$ cat config.mk
export PLATFORM = ihp-sg13g2
export DESIGN_NAME = axi4_master_engine
export DESIGN_NICKNAME = d
export VERILOG_FILES = /design/src/rtl/axi4_master_engine.sv
export SDC_FILE = /design/constraint.sdc
export NUM_CORES = 1
export LEC_CHECK = 0
export BUFFER_PORTS_ARGS = -buffer_cell sg13g2_buf_2
export CAP_MARGIN = 20
export CORE_MARGIN = 20
export CORE_UTILIZATION = 57
export CTS_CLUSTER_SIZE = 6
export DETAILED_ROUTE_END_ITERATION = 7
export PLACE_DENSITY = 0.88
export SYNTH_ARGS = -nofsm -noshare
export SYNTH_HDL_FRONTEND = slang
export SYNTH_SLANG_ARGS = --single-unit
$ cat constraint.sdc
create_clock -name clock -period 2.5 [get_ports clock]
set_input_delay 0.5 -clock clock [delete_from_list [all_inputs] [get_ports clock]]
set_output_delay 0.5 -clock clock [all_outputs]
set_load 0.005 [all_outputs]
$ cat src/rtl/axi4_master_engine.sv
// AXI4 initiator engine: a valid/ready command port feeds the AW/AR channels,
// a write-beat port feeds W, and B/R are merged into one response port.
// The AW/AR/W/response stages are registered. Each direction limits the number
// of in-flight bursts to MAX_OUTSTANDING.
// Optional build macro AXI4_MASTER_ENGINE_ERRCNT_EN adds the err_cnt/err_flag
// outputs, which count SLVERR/DECERR responses.
module axi4_master_engine #(
  parameter int ADDR_WIDTH      = 32,
  parameter int DATA_WIDTH      = 64,
  parameter int ID_WIDTH        = 4,
  parameter int MAX_OUTSTANDING = 4
) (
  input  logic                    clock,
  input  logic                    reset,
  input  logic                    cmd_valid,
  output logic                    cmd_ready,
  input  logic                    cmd_write,
  input  logic [ADDR_WIDTH-1:0]   cmd_addr,
  input  logic [ID_WIDTH-1:0]     cmd_id,
  input  logic [7:0]              cmd_len,
  input  logic [2:0]              cmd_size,
  input  logic [1:0]              cmd_burst,
  input  logic                    wd_valid,
  output logic                    wd_ready,
  input  logic [DATA_WIDTH-1:0]   wd_data,
  input  logic [DATA_WIDTH/8-1:0] wd_strb,
  output logic                    rsp_valid,
  input  logic                    rsp_ready,
  output logic                    rsp_write,
  output logic [ID_WIDTH-1:0]     rsp_id,
  output logic [DATA_WIDTH-1:0]   rsp_data,
  output logic [1:0]              rsp_resp,
  output logic                    rsp_last,
  output logic [ADDR_WIDTH-1:0]   AWADDR,
  output logic [ID_WIDTH-1:0]     AWID,
  output logic [7:0]              AWLEN,
  output logic [2:0]              AWSIZE,
  output logic [1:0]              AWBURST,
  output logic                    AWVALID,
  input  logic                    AWREADY,
  output logic [DATA_WIDTH-1:0]   WDATA,
  output logic [DATA_WIDTH/8-1:0] WSTRB,
  output logic                    WLAST,
  output logic                    WVALID,
  input  logic                    WREADY,
  input  logic [ID_WIDTH-1:0]     BID,
  input  logic [1:0]              BRESP,
  input  logic                    BVALID,
  output logic                    BREADY,
  output logic [ADDR_WIDTH-1:0]   ARADDR,
  output logic [ID_WIDTH-1:0]     ARID,
  output logic [7:0]              ARLEN,
  output logic [2:0]              ARSIZE,
  output logic [1:0]              ARBURST,
  output logic                    ARVALID,
  input  logic                    ARREADY,
  input  logic [ID_WIDTH-1:0]     RID,
  input  logic [DATA_WIDTH-1:0]   RDATA,
  input  logic [1:0]              RRESP,
  input  logic                    RLAST,
  input  logic                    RVALID,
  output logic                    RREADY
`ifdef AXI4_MASTER_ENGINE_ERRCNT_EN
  ,
  output logic [15:0]             err_cnt,
  output logic                    err_flag
`endif
);

  localparam int SW = DATA_WIDTH / 8;
  localparam int CW = $clog2(MAX_OUTSTANDING) + 1;
  localparam int PW = (MAX_OUTSTANDING > 1) ? $clog2(MAX_OUTSTANDING) : 1;
  localparam logic [CW:0]   MAX_OCC  = (CW + 1)'(MAX_OUTSTANDING);
  localparam logic [PW-1:0] LAST_PTR = PW'(MAX_OUTSTANDING - 1);

  // Up/down counter step; simultaneous inc/dec holds, decrement saturates at zero.
  function automatic logic [CW-1:0] cnt_step(input logic [CW-1:0] cnt,
                                             input logic inc, input logic dec);
    logic [CW-1:0] res;
    res = cnt;
    if (inc && !dec) begin
      res = cnt + CW'(1'b1);
    end else if (dec && !inc && (cnt != {CW{1'b0}})) begin
      res = cnt - CW'(1'b1);
    end else begin
      res = cnt;
    end
    return res;
  endfunction

  // Circular pointer advance for the len FIFO (depth need not fill the pointer).
  function automatic logic [PW-1:0] ptr_step(input logic [PW-1:0] p);
    return (p == LAST_PTR) ? {PW{1'b0}} : p + PW'(1'b1);
  endfunction

  logic [CW-1:0] wr_cnt_r, rd_cnt_r, len_cnt_r;
  logic [CW:0]   wr_occ_s, rd_occ_s;
  logic [7:0]    len_mem_r [MAX_OUTSTANDING];
  logic [PW-1:0] len_wp_r, len_rp_r, head_ptr_s;
  logic [7:0]    head_len_s, beat_r;
  logic          head_ok_s, beat_last_s;
  logic          cmd_hs_s, aw_hs_s, ar_hs_s, wd_hs_s, w_pop_s, b_hs_s, r_hs_s, rsp_free_s;

  assign cmd_hs_s    = cmd_valid & cmd_ready;
  assign aw_hs_s     = AWVALID & AWREADY;
  assign ar_hs_s     = ARVALID & ARREADY;
  assign wd_hs_s     = wd_valid & wd_ready;
  assign w_pop_s     = WVALID & WREADY & WLAST;
  assign b_hs_s      = BVALID & BREADY;
  assign r_hs_s      = RVALID & RREADY;
  assign rsp_free_s  = !rsp_valid | rsp_ready;
  assign beat_last_s = (beat_r == head_len_s);

  // A pending AxVALID counts as in flight so a reloading slot cannot overshoot the limit.
  always_comb begin
    wr_occ_s = {1'b0, wr_cnt_r} + {{CW{1'b0}}, AWVALID};
    rd_occ_s = {1'b0, rd_cnt_r} + {{CW{1'b0}}, ARVALID};
    if (reset) begin
      cmd_ready = 1'b0;
    end else if (cmd_write) begin
      cmd_ready = (!AWVALID || AWREADY) && (wr_occ_s < MAX_OCC);
    end else begin
      cmd_ready = (!ARVALID || ARREADY) && (rd_occ_s < MAX_OCC);
    end
  end

  // Select the burst length that governs the next accepted write beat; while the
  // last beat of a burst waits in the W register, the following FIFO entry applies.
  always_comb begin
    if (WVALID && WLAST) begin
      head_ptr_s = ptr_step(len_rp_r);
      head_ok_s  = (len_cnt_r > CW'(1'b1));
    end else begin
      head_ptr_s = len_rp_r;
      head_ok_s  = (len_cnt_r != {CW{1'b0}});
    end
    head_len_s = len_mem_r[head_ptr_s];
    if (reset) begin
      wd_ready = 1'b0;
    end else begin
      wd_ready = (!WVALID || WREADY) && head_ok_s;
    end
  end

  // B wins over R; both are accepted only when the response register can take a beat.
  always_comb begin
    if (reset) begin
      BREADY = 1'b0;
      RREADY = 1'b0;
    end else begin
      BREADY = rsp_free_s;
      RREADY = rsp_free_s && !BVALID;
    end
  end

  // Write address stage: load on write command, hold payload until AWREADY.
  always_ff @(posedge clock) begin
    if (reset) begin
      AWVALID <= 1'b0;
      AWADDR  <= {ADDR_WIDTH{1'b0}};
      AWID    <= {ID_WIDTH{1'b0}};
      AWLEN   <= 8'h00;
      AWSIZE  <= 3'b000;
      AWBURST <= 2'b00;
    end else if (cmd_hs_s && cmd_write) begin
      AWVALID <= 1'b1;
      AWADDR  <= cmd_addr;
      AWID    <= cmd_id;
      AWLEN   <= cmd_len;
      AWSIZE  <= cmd_size;
      AWBURST <= cmd_burst;
    end else if (AWREADY) begin
      AWVALID <= 1'b0;
    end
  end

  // Read address stage: load on read command, hold payload until ARREADY.
  always_ff @(posedge clock) begin
    if (reset) begin
      ARVALID <= 1'b0;
      ARADDR  <= {ADDR_WIDTH{1'b0}};
      ARID    <= {ID_WIDTH{1'b0}};
      ARLEN   <= 8'h00;
      ARSIZE  <= 3'b000;
      ARBURST <= 2'b00;
    end else if (cmd_hs_s && !cmd_write) begin
      ARVALID <= 1'b1;
      ARADDR  <= cmd_addr;
      ARID    <= cmd_id;
      ARLEN   <= cmd_len;
      ARSIZE  <= cmd_size;
      ARBURST <= cmd_burst;
    end else if (ARREADY) begin
      ARVALID <= 1'b0;
    end
  end

  // Outstanding burst counters per direction.
  always_ff @(posedge clock) begin
    if (reset) begin
      wr_cnt_r <= {CW{1'b0}};
      rd_cnt_r <= {CW{1'b0}};
    end else begin
      wr_cnt_r <= cnt_step(wr_cnt_r, aw_hs_s, b_hs_s);
      rd_cnt_r <= cnt_step(rd_cnt_r, ar_hs_s, r_hs_s && RLAST);
    end
  end

  // Length FIFO: AWLEN pushed at AW acceptance, popped at the WLAST handshake.
  always_ff @(posedge clock) begin
    if (reset) begin
      for (int i = 0; i < MAX_OUTSTANDING; i++) begin
        len_mem_r[i] <= 8'h00;
      end
      len_wp_r  <= {PW{1'b0}};
      len_rp_r  <= {PW{1'b0}};
      len_cnt_r <= {CW{1'b0}};
    end else begin
      if (aw_hs_s) begin
        len_mem_r[len_wp_r] <= AWLEN;
        len_wp_r            <= ptr_step(len_wp_r);
      end
      if (w_pop_s) begin
        len_rp_r <= ptr_step(len_rp_r);
      end
      len_cnt_r <= cnt_step(len_cnt_r, aw_hs_s, w_pop_s);
    end
  end

  // Write data stage with beat counter; WLAST is decided when the beat is accepted.
  always_ff @(posedge clock) begin
    if (reset) begin
      WVALID <= 1'b0;
      WDATA  <= {DATA_WIDTH{1'b0}};
      WSTRB  <= {SW{1'b0}};
      WLAST  <= 1'b0;
      beat_r <= 8'h00;
    end else if (wd_hs_s) begin
      WVALID <= 1'b1;
      WDATA  <= wd_data;
      WSTRB  <= wd_strb;
      WLAST  <= beat_last_s;
      beat_r <= beat_last_s ? 8'h00 : beat_r + 8'h01;
    end else if (WREADY) begin
      WVALID <= 1'b0;
    end
  end

  // One-entry response register merging B completions and R beats.
  always_ff @(posedge clock) begin
    if (reset) begin
      rsp_valid <= 1'b0;
      rsp_write <= 1'b0;
      rsp_id    <= {ID_WIDTH{1'b0}};
      rsp_data  <= {DATA_WIDTH{1'b0}};
      rsp_resp  <= 2'b00;
      rsp_last  <= 1'b0;
    end else if (b_hs_s) begin
      rsp_valid <= 1'b1;
      rsp_write <= 1'b1;
      rsp_id    <= BID;
      rsp_data  <= {DATA_WIDTH{1'b0}};
      rsp_resp  <= BRESP;
      rsp_last  <= 1'b1;
    end else if (r_hs_s) begin
      rsp_valid <= 1'b1;
      rsp_write <= 1'b0;
      rsp_id    <= RID;
      rsp_data  <= RDATA;
      rsp_resp  <= RRESP;
      rsp_last  <= RLAST;
    end else if (rsp_ready) begin
      rsp_valid <= 1'b0;
    end
  end

`ifdef AXI4_MASTER_ENGINE_ERRCNT_EN
  // Count SLVERR/DECERR responses (saturating) and latch a sticky error flag.
  always_ff @(posedge clock) begin
    if (reset) begin
      err_cnt  <= 16'h0000;
      err_flag <= 1'b0;
    end else if ((b_hs_s && BRESP[1]) || (r_hs_s && RRESP[1])) begin
      err_flag <= 1'b1;
      if (err_cnt != 16'hFFFF) begin
        err_cnt <= err_cnt + 16'h0001;
      end
    end
  end
`endif

endmodule

Word level (Yosys, flattened, before mapping):

Memories as Yosys holds them, arrays and structs flattened.
Cells that the tools add are included.

* reductions and logical operators: 44
* shifts and indexed selects: 0
* equal/unequal tests: 3
* div/mod/pow operators: 0
* magnitude comparators: 3
* $mul: 0
* add/sub/neg operators: 11
* multiplexer cells: 41
* bitwise logic cells: 9

Operators by type and width (number)
* 1-bit 2-to-1 mux: 25
* 3-bit 2-to-1 mux: 6
* 1-bit logical AND: 17
* 8-bit 2-to-1 mux: 2
* 2-bit nonzero test: 7
* 2-bit 2-to-1 mux: 6
* 3-bit nonzero test: 4
* 1-bit zero test: 11
* 3-bit by 1-bit adder with 3-bit output, second input constant: 3
* 3-bit by 1-bit subtractor with 3-bit output, second input constant: 3
* 3-bit by 1-bit adder with 4-bit output: 2
* 8-bit by 1-bit adder with 8-bit output, second input constant: 1
* 1-bit AND: 8
* 8-bit equality test: 1
* 4-bit by 3-bit < comparator with 1-bit output, second input constant: 2
* 4-bit 2-to-1 mux: 2
* 8-bit OR reduction: 1
* 2-bit by 1-bit adder with 2-bit output, second input constant: 2
* 2-bit equality test, second input constant: 2
* 3-bit by 1-bit > comparator with 1-bit output, second input constant: 1
* 1-bit logical OR: 3
* 2-bit OR reduction: 1
* 1-bit OR: 1

* bits in writable memories: 32
* input bits: 209
* memories kept: 1
* bits in registers: 268
* output and inout bits: 251
* latch bits: 0
* ROM bits: 0

Memories
* len_mem_r: depth 4, width 8, read ports 1, clocked after memory_dff 0, wr ports 4, RTL line 98 `logic [7:0] len_mem_r [MAX_OUTSTANDING];`

Longest topological paths before layout:

Gate-level depths: netlist (run 1).

* depth in word-level cells: 10
* mapped depth: 11

Worst setup path after synthesis (run 1):

OpenSTA, ideal clock, no wires.

* kind: input -> register
* start: input port WREADY
* end: register WDATA[0]
* cell stages on the path: 9
* data arrival time: 1.369 ns
* setup slack: 1.005 ns
* path buffers: 4
* required time: 2.374 ns
* cells stage by stage: buf_1 nand2_1 a221oi_1 and2_1 buf_1 buf_4 buf_4 nand2_1 a21oi_1

* longest elaborated chain between the ends: 4

Ends and longest elaborated chain
* start, declared: RTL line 45 `input logic WREADY,`
* 1-bit logical OR: RTL line 141 `wd_ready = (!WVALID || WREADY) && head_ok_s;`
* 1-bit logical AND: RTL line 141
* 1-bit 2-to-1 mux: RTL line 138 `if (reset) begin`
* named net wd_ready: RTL line 24 `output logic wd_ready,`
* 1-bit AND: RTL line 107 `assign wd_hs_s = wd_valid & wd_ready;`
* end signal, assigned: RTL line 234 `WDATA <= {DATA_WIDTH{1'b0}};`
* end signal, assigned: RTL line 240 `WDATA <= wd_data;`
* end, declared: RTL line 41 `output logic [DATA_WIDTH-1:0] WDATA,`

The timed path passes the listed nets, and every way through them passes these cells.
A chain may end at the register's enable or synchronous reset.

Final worst setup path (run 1):

* start: register WLAST
* end: register beat_r[2]

* longest elaborated chain between the ends: 5

Ends and longest elaborated chain
* start, declared: RTL line 43 `output logic WLAST,`
* start signal, assigned: RTL line 242 `WLAST <= beat_last_s;`
* 1-bit logical AND (*): RTL line 130 `if (WVALID && WLAST) begin`
* 2-bit 2-to-1 mux / 1-bit 2-to-1 mux (equally long branches): RTL line 130
* memory read 4 x 8 bit / 1-bit logical AND (equally long branches)
* 8-bit equality test / 1-bit 2-to-1 mux (equally long branches): RTL line 112, 138
* 8-bit 2-to-1 mux / 1-bit AND (equally long branches): RTL line 243, 107
* end signal, assigned: RTL line 243 `beat_r <= beat_last_s ? 8'h00 : beat_r + 8'h01;`
* end, declared: RTL line 100 `logic [7:0] head_len_s, beat_r;`

Mark *: on every way between the ends. The rest lies on a longest branch, timed or not.

==> key figures, run 1 <==
Setup path
  – CP max stage cell: nand4_1
  – Worst EP required: 2.70 ns
  – Largest stage delay, worst path: 0.34 ns
  – Crit Path Class: reg2reg
  – Crit path arrival time: 2.16 ns
  – Worst reg2reg path depth: 10
  – Most frequent CP cell: buf_1
  – CP Launch Type: flop
  – Reg2reg end: beat_r[2]
  – R2R Setup Slk: 0.54 ns
  – Crit path max fanout: 6
  – CP endpoint kind: flop
  – Critical path cell sequence: nand2_2 > buf_1 > xnor2_1 > a22oi_1 > mux2_1 > nor4_2 > nand4_1 > buf_1 > o21ai_1 > a21oi_1
  – RR Startpoint: WLAST

Logic synthesis
  – Post-synthesis sequential area ratio: 58.1%
  – Post-Syn Area: 0.0253 mm²
  – Syn Area/Cell: 16.8 µm²
  – Mapped Cells: 1501
  – Cell variety after synth: 37
  – #FFs+latches synth: 300
  – Synth Warn #: 1

STA
  – Worst-margin pin slew: 0.381 ns
  – Unrepaired setup endpoints after global routing: no
  – Worst Clk Skew: 0.0100 ns
  – Finish-stage setup viols: 0
  – Fmax: 509 MHz
  – Slew margin rel.: 84.8%
  – Minimum clock period: 1.96 ns
  – Crit share post-route: 78.5%
  – Final Hold Fails: 0
  – Post-Route Setup TNS: 0 ns
  – Slew Viols, Final: 0
  – Max-fanout violation count: 0

GRT
  – Largest net degree at the start of global routing: 9
  – Vias in the first global route: 13100
  – First-pass GRT wire length: 96.2 mm
  – Total track usage: 13.2%
  – Global route total overflow: 0
  – Initial antenna violation count: 0

Power
  – Final Power: 12100 µW
  – Worst VDD drop: 19.7 mV
  – Leakage Power: 0.839 µW
  – PD cells: 355 mW/mm²

Hold path
  – Worst Hold Class: reg2reg
  – Hold Crit Depth: 2
  – Hold worst-path end: len_mem_r[3][3]
  – Min-delay src: len_mem_r[3][3]

CTS
  – Post-CTS Setup Bufs: 0
  – CTS root buf: buf_8
  – Clock Sink Count: 300
  – Clock latency on the worst-skew pair: 0.33 ns
  – CTS tree: built
  – Worst-path clk slew: 0.03 ns
  – Cts bufs inserted: 59
  – Clock buffer depth: 3
  – Post-CTS sizing: 0
  – Number of hold buffers added after cts: 0
  – CTS H-tree lvls: 3

Drt
  – Post-DRT Antenna Nets: 0
  – Routed len/inst: 27.6 µm
  – DR pass1 iterations: 5
  – DR vias/cell: 5.59
  – DRT iter0 DRCs: 805
  – DRC: 0
  – DR vias: 13200
  – Post-Route WL: 65.0 mm

Cells and area
  – Share of cells above drive strength 1: 23.3%
  – Commonest cells after routing, fill and taps aside: 554 x nand2_1, 463 x buf_2, 300 x dfrbpq_1, 300 x tiehi, 276 x a21oi_1
  – Fill cell total of the finished layout: 1747
  – Antenna diode count: 0
  – Nets: 2560
  – Synthesis-to-finish area growth: 35.4%
  – Most common cell after layout, fill and taps aside: nand2_1

Floorplan
  – IO Pins: 460
  – Die Y: 251 µm
  – Core ar.: 0.0437 mm²
  – DIE AREA: 0.0628 mm²
  – Row count: 55
  – Tap Count: 0
  – Die extent in x: 251 µm
  – Starting Density: 57.9%

Flow run
  – Max-Cap Viols: 0

Placed design
  – Post-DP HPWL: 52.1 mm
  – GPL Wtd Cong: 0.607
  – Port bufs: 459

Outcome
  – Status: complete, no violations
critical path: cells and delay by family, from the launching register on:
kind,cells,cell delay [ns]
AND/OR/NAND/NOR,3,0.63
buffers and inverters,2,0.35
AO/OA/AOI/OAI,3,0.26
flip-flops,1,0.24
multiplexers,1,0.19
XOR/XNOR,1,0.16
per-stage QoR:
step                std cells  area, µm²  util [%]  worst slack (ns)  hold WS (ns)
floorplan                1800      27500         -              1.00         0.260
global placement         2290      31500      72.0             0.615         0.273
detailed placement       2290      31500      72.0             0.526         0.278
CTS                      2355      34200      78.3             0.563         0.284
global route             2355      34200      78.3             0.376         0.300
finish                   2355      34200      78.3             0.536         0.283
state kept, by name (all words and copies together) (netlist names), 3 cells and up:
| name | count |
|---|---|
| len_cnt_r | 3 |
| ARSIZE | 3 |
| rsp_id | 4 |
| AWADDR | 32 |
| beat_r | 8 |
| rd_cnt_r | 3 |
| ARADDR | 32 |
| WDATA | 64 |
| WSTRB | 8 |
| wr_cnt_r | 3 |
| rsp_data | 64 |
| ARID | 4 |
| ARLEN | 8 |
| len_mem_r | 32 |
| AWSIZE | 3 |
| AWLEN | 8 |
| AWID | 4 |
cell families after synthesis:
family | count (synthesis) | synth area share, %
xor gates and xnor gates | 12 | 0.689
other | 1 | 0.0287
muxes | 32 | 2.78
and+or+nand+nor | 679 | 20.7
AOI/OAI and AO/OA | 338 | 12.3
buffers and inverters | 139 | 5.44
DFF | 300 | 58.1
power breakdown:
part           switching [µW]  internal [µW]
clock                    1580           3490
combinational             266            177
sequential               29.1           6590
cell usage after synthesis, drive strengths merged:
cell | instances | area, µm²
buf | 126 | 1300
xor2 | 7 | 102
nor2b | 16 | 145
inv | 13 | 76.2
nor2 | 23 | 167
a22oi | 8 | 86.8
nand4 | 2 | 21.8
mux4 | 5 | 191
or2 | 3 | 29.0
nand3b | 2 | 25.4
nand3 | 14 | 127
nor3 | 11 | 107
tiehi | 1 | 7.26
mux2 | 27 | 512
a221oi | 5 | 72.6
or3 | 3 | 38.1
and3 | 2 | 25.4
and4 | 2 | 29.0
o21ai | 48 | 435
a21oi | 276 | 2500
a21o | 1 | 12.7
xnor2 | 5 | 72.6
nor4 | 9 | 142
nand2 | 555 | 4030
nand2b | 26 | 236
dfrbpq | 300 | 14700
and2 | 11 | 99.8
layout make-up:
cell class | count | area (µm²) | area share, %
repair buffers | 616 | 5320 | 15.5
clock buffers | 65 | 2750 | 8.04
inverters | 13 | 76.2 | 0.223
tie cells | 300 | 2180 | 6.36
flip-flops and latches | 300 | 14700 | 42.9
multi-input cells | 1061 | 9210 | 26.9
per-layer routing:
layer   GRT usage [%]  routed length (µm)  vias up
Metal3           18.9               26200      505
Metal2           34.7               35100     6087
Metal4           1.21                3810        0
Metal5              0                   0        -
Metal1              -                   -     6574
how the worst max path moves through the flow:
stage / start / end / slack (ns) / cells past startpoint
final: WLAST / beat_r[2] / 0.54 / 10
after global routing: WLAST / beat_r[0] / 0.38 / 10
after CTS: WLAST / beat_r[1] / 0.56 / 10
after detailed placement: reset / rsp_data[28] / 0.53 / 9
after global placement: reset / rsp_data[40] / 0.62 / 9
after floorplan: WREADY / WDATA[0] / 1.00 / 9
No activity file was read; power rests on OpenSTA's default activity.
==> run 2: changes to the inputs <==
--- a/config.mk
+++ b/config.mk
@@ -8,10 +8,10 @@
 export BUFFER_PORTS_ARGS = -buffer_cell sg13g2_buf_2
 export CAP_MARGIN = 20
 export CORE_MARGIN = 20
-export CORE_UTILIZATION = 57
+export CORE_UTILIZATION = 53
 export CTS_CLUSTER_SIZE = 6
 export DETAILED_ROUTE_END_ITERATION = 7
-export PLACE_DENSITY = 0.88
+export PLACE_DENSITY = 0.83
 export SYNTH_ARGS = -nofsm -noshare
 export SYNTH_HDL_FRONTEND = slang
 export SYNTH_SLANG_ARGS = --single-unit
==> constraint.sdc (replaced) <==
create_clock -name clock -period 2 [get_ports clock]
set_input_delay 0.4 -clock clock [delete_from_list [all_inputs] [get_ports clock]]
set_output_delay 0.4 -clock clock [all_outputs]
set_load 0.005 [all_outputs]
==> run 2 against run 1 <==
  * Total power is 25% higher
  * Register-to-register slack worse by 0.37 ns
  * Combinational power is 25% higher
  * Via count is 0.40% lower
  * Critical endpoint is now beat_r[1]
  * First-iteration DRC count is 1.2% higher
  * Clock power is 25% higher
  * Core utilization is 5.2 points lower
  * Worst hold slack worse by 0.037 ns
  * Non-clock buffer count is 5 higher
  * Critical path depth is 1 higher
==> key figures, run 2 (synthesis gave the netlist of run 1 again) <==
Cells and area
  – Nets: 2565 (+0.20%)
  – Final non-filler cell total: 2360 (+0.21%)
  – Top Registers: WDATA: 64 flops, rsp_data: 64 flops
  – Final Util: 73.2% (-5.2 points)
  – Commonest cells after routing, fill and taps aside: 554 x nand2_1, 472 x buf_2, 300 x dfrbpq_1, 300 x tiehi, 276 x a21oi_1
  – Most common cell after layout, fill and taps aside: nand2_1
  – Synthesis-to-finish area growth: 35.8%
  – Share of cells above drive strength 1: 23.8% (+0.50 points)
  – Antenna diode count: 0 (unchanged)

STA
  – Slew margin rel.: 83.8% (-1.0 points)
  – Final Hold Fails: 0 (unchanged)
  – Crit share post-route: 91.5% (+13 points)
  – Unrepaired setup endpoints after global routing: no
  – Finish-stage setup viols: 0 (unchanged)
  – Fmax: 546 MHz (+7.3%)
  – Post-Route Setup TNS: 0 ns (unchanged)
  – Worst-margin pin slew: 0.407 ns (+0.0262 ns)
  – Min Hold Slack: 0.246 ns (-0.0368 ns)
  – Slew Viols, Final: 0 (unchanged)
  – Max-fanout violation count: 0 (unchanged)
  – Minimum clock period: 1.83 ns (-0.133 ns)
  – Worst Clk Skew: 0.0104 ns (+0.000425 ns)

Power
  – PD cells: 442 mW/mm² (+25%)
  – Seq pwr share: 54.6% (about the same)
  – Switching portion of total power: 15.4% (-0.033 points)
  – Sw Pwr: 2340 µW (+25%)
  – Comb power frac: 3.7% (about the same)
  – Final Power: 15200 µW (+25%)
  – Leakage Power: 1.02 µW (+21%)
  – Clock power frac: 41.8% (about the same)
  – Pint: 12800 µW (+25%)
  – Worst VDD drop: 8.70 mV (-56%)

Setup path
  – End of the critical path: beat_r[1]
  – Worst EP required: 2.21 ns (-0.49 ns)
  – Top delay family on crit path: simple AND/OR/NAND/NOR gates
  – Crit path max fanout: 8 (+2)
  – Crit. Startpoint: len_rp_r[0]
  – WP depth: 11 (+1)
  – CP max stage cell: dfrbpq_1
  – Crit path arrival time: 2.04 ns (-0.12 ns)
  – RR Startpoint: len_rp_r[0]
  – Crit Path Class: reg2reg
  – CP Launch Type: flop
  – Critical path cell sequence: buf_1 > buf_1 > nor2b_1 > mux2_2 > a22oi_1 > and2_1 > nor4_2 > nand4_1 > buf_1 > o21ai_1 > a21oi_1
  – CP endpoint kind: flop
  – Worst reg2reg path depth: 11 (+1)
  – R2R Setup Slk: 0.17 ns (-0.37 ns)
  – Largest stage delay, worst path: 0.29 ns (-0.05 ns)
  – Buffer and inverter count on the worst path: 3 (+1)
  – Reg2reg end: beat_r[1]
  – Most frequent CP cell: buf_1

Placed design
  – Post-DP HPWL: 52.1 mm (-0.11%)
  – GPL Wtd Cong: 0.606 (about the same)
  – Placed Cells: 2295 (+0.22%)
  – Port bufs: 459 (unchanged)

GRT
  – First-pass GRT wire length: 95.7 mm (-0.54%)
  – Vias in the first global route: 13000 (-0.71%)
  – Largest net degree at the start of global routing: 9 (unchanged)
  – Initial antenna violation count: 0 (unchanged)
  – Total track usage: 12.4% (-0.86 points)
  – Global route total overflow: 0 (unchanged)

CTS
  – Clock latency on the worst-skew pair: 0.33 ns (about the same)
  – Clock Sink Count: 300 (unchanged)
  – CTS H-tree lvls: 3 (unchanged)
  – CTS root buf: buf_8
  – Number of hold buffers added after cts: 0 (unchanged)
  – Worst-path clk slew: 0.03 ns (about the same)
  – Cts bufs inserted: 59 (unchanged)
  – Post-CTS Setup Bufs: 0 (unchanged)
  – Post-CTS sizing: 0 (unchanged)
  – CTS tree: built
  – Clock buffer depth: 3 (unchanged)

Floorplan
  – Core ar.: 0.0470 mm² (+7.4%)
  – Die extent in x: 258 µm (+3.1%)
  – DIE AREA: 0.0668 mm² (+6.3%)
  – IO Pins: 460 (unchanged)
  – Tap Count: 0 (unchanged)
  – Row count: 57 (+3.6%)
  – Starting Density: 53.9% (-4.0 points)
  – Die Y: 258 µm (+3.1%)

Drt
  – Routed len/inst: 27.5 µm (-0.25%)
  – DRT iter0 DRCs: 815 (+1.2%)
  – DRC: 0 (unchanged)
  – DR pass1 iterations: 5 (unchanged)
  – Post-Route WL: 65.0 mm (about the same)
  – Post-DRT Antenna Nets: 0 (unchanged)
  – DR vias: 13100 (-0.40%)
  – DR vias/cell: 5.56 (-0.61%)

Hold path
  – Hold Crit Depth: 3 (+1)
  – Worst Hold Class: in2reg

Outcome
  – Status: complete, no violations

Flow run
  – Max-Cap Viols: 0 (unchanged)
## run 2: changes by cell type in the layout (fill, tap and decap cells not counted), sizes merged
cell	before	now
buf	681	686
## run 2: stage by stage
stage | area, µm² | setup WS [ns]
after CTS | 34400 | 0.185
after floorplan | 27500 | 0.539
after detailed placement | 31600 | 0.219
after global placement | 31600 | 0.283
after global routing | 34400 | 0.0428
final | 34400 | 0.170
## run 2: per-layer routing
metal | routed length (µm) | GRT usage [%]
Metal2 | 36600 | 33.5
Metal3 | 25900 | 17.7
Metal4 | 2410 | 0
Metal5 | 7 | 0
## run 2: layout make-up
type | count | area (µm²)
Clock buffer | 65 | 2750
Fill cell | 2091 | 12600
Inverter | 13 | 76.2
Multi-Input combinational cell | 1061 | 9210
Sequential cell | 300 | 14700
Tie cell | 300 | 2180
Timing Repair Buffer | 621 | 5440
## run 2: tightest hold or removal path, cell delays in order
cell	delay [ns]
buf_2	0.06
nand2_1	0.03
a21oi_1	0.05
## run 2: worst min path at each step
stage | from | endpoint | slack, ns
final | RDATA[29] | rsp_data[29] | 0.25
after global routing | wd_data[2] | WDATA[2] | 0.20
after CTS | RDATA[29] | rsp_data[29] | 0.21
after detailed placement | len_mem_r[3][6] | len_mem_r[3][6] | 0.28
after global placement | len_mem_r[3][6] | len_mem_r[3][6] | 0.28
after floorplan | len_mem_r[3][3] | len_mem_r[3][3] | 0.26
## run 2: power by group through the flow
stage | Clock (µW) | Sequential [µW] | Combinational [µW]
CTS | 6360 | 8280 | 536
floorplan | 0 | 8330 | 228
global route | 6570 | 8280 | 610
detailed placement | 0 | 8340 | 530
finish | 6340 | 8280 | 554
global placement | 0 | 8340 | 518
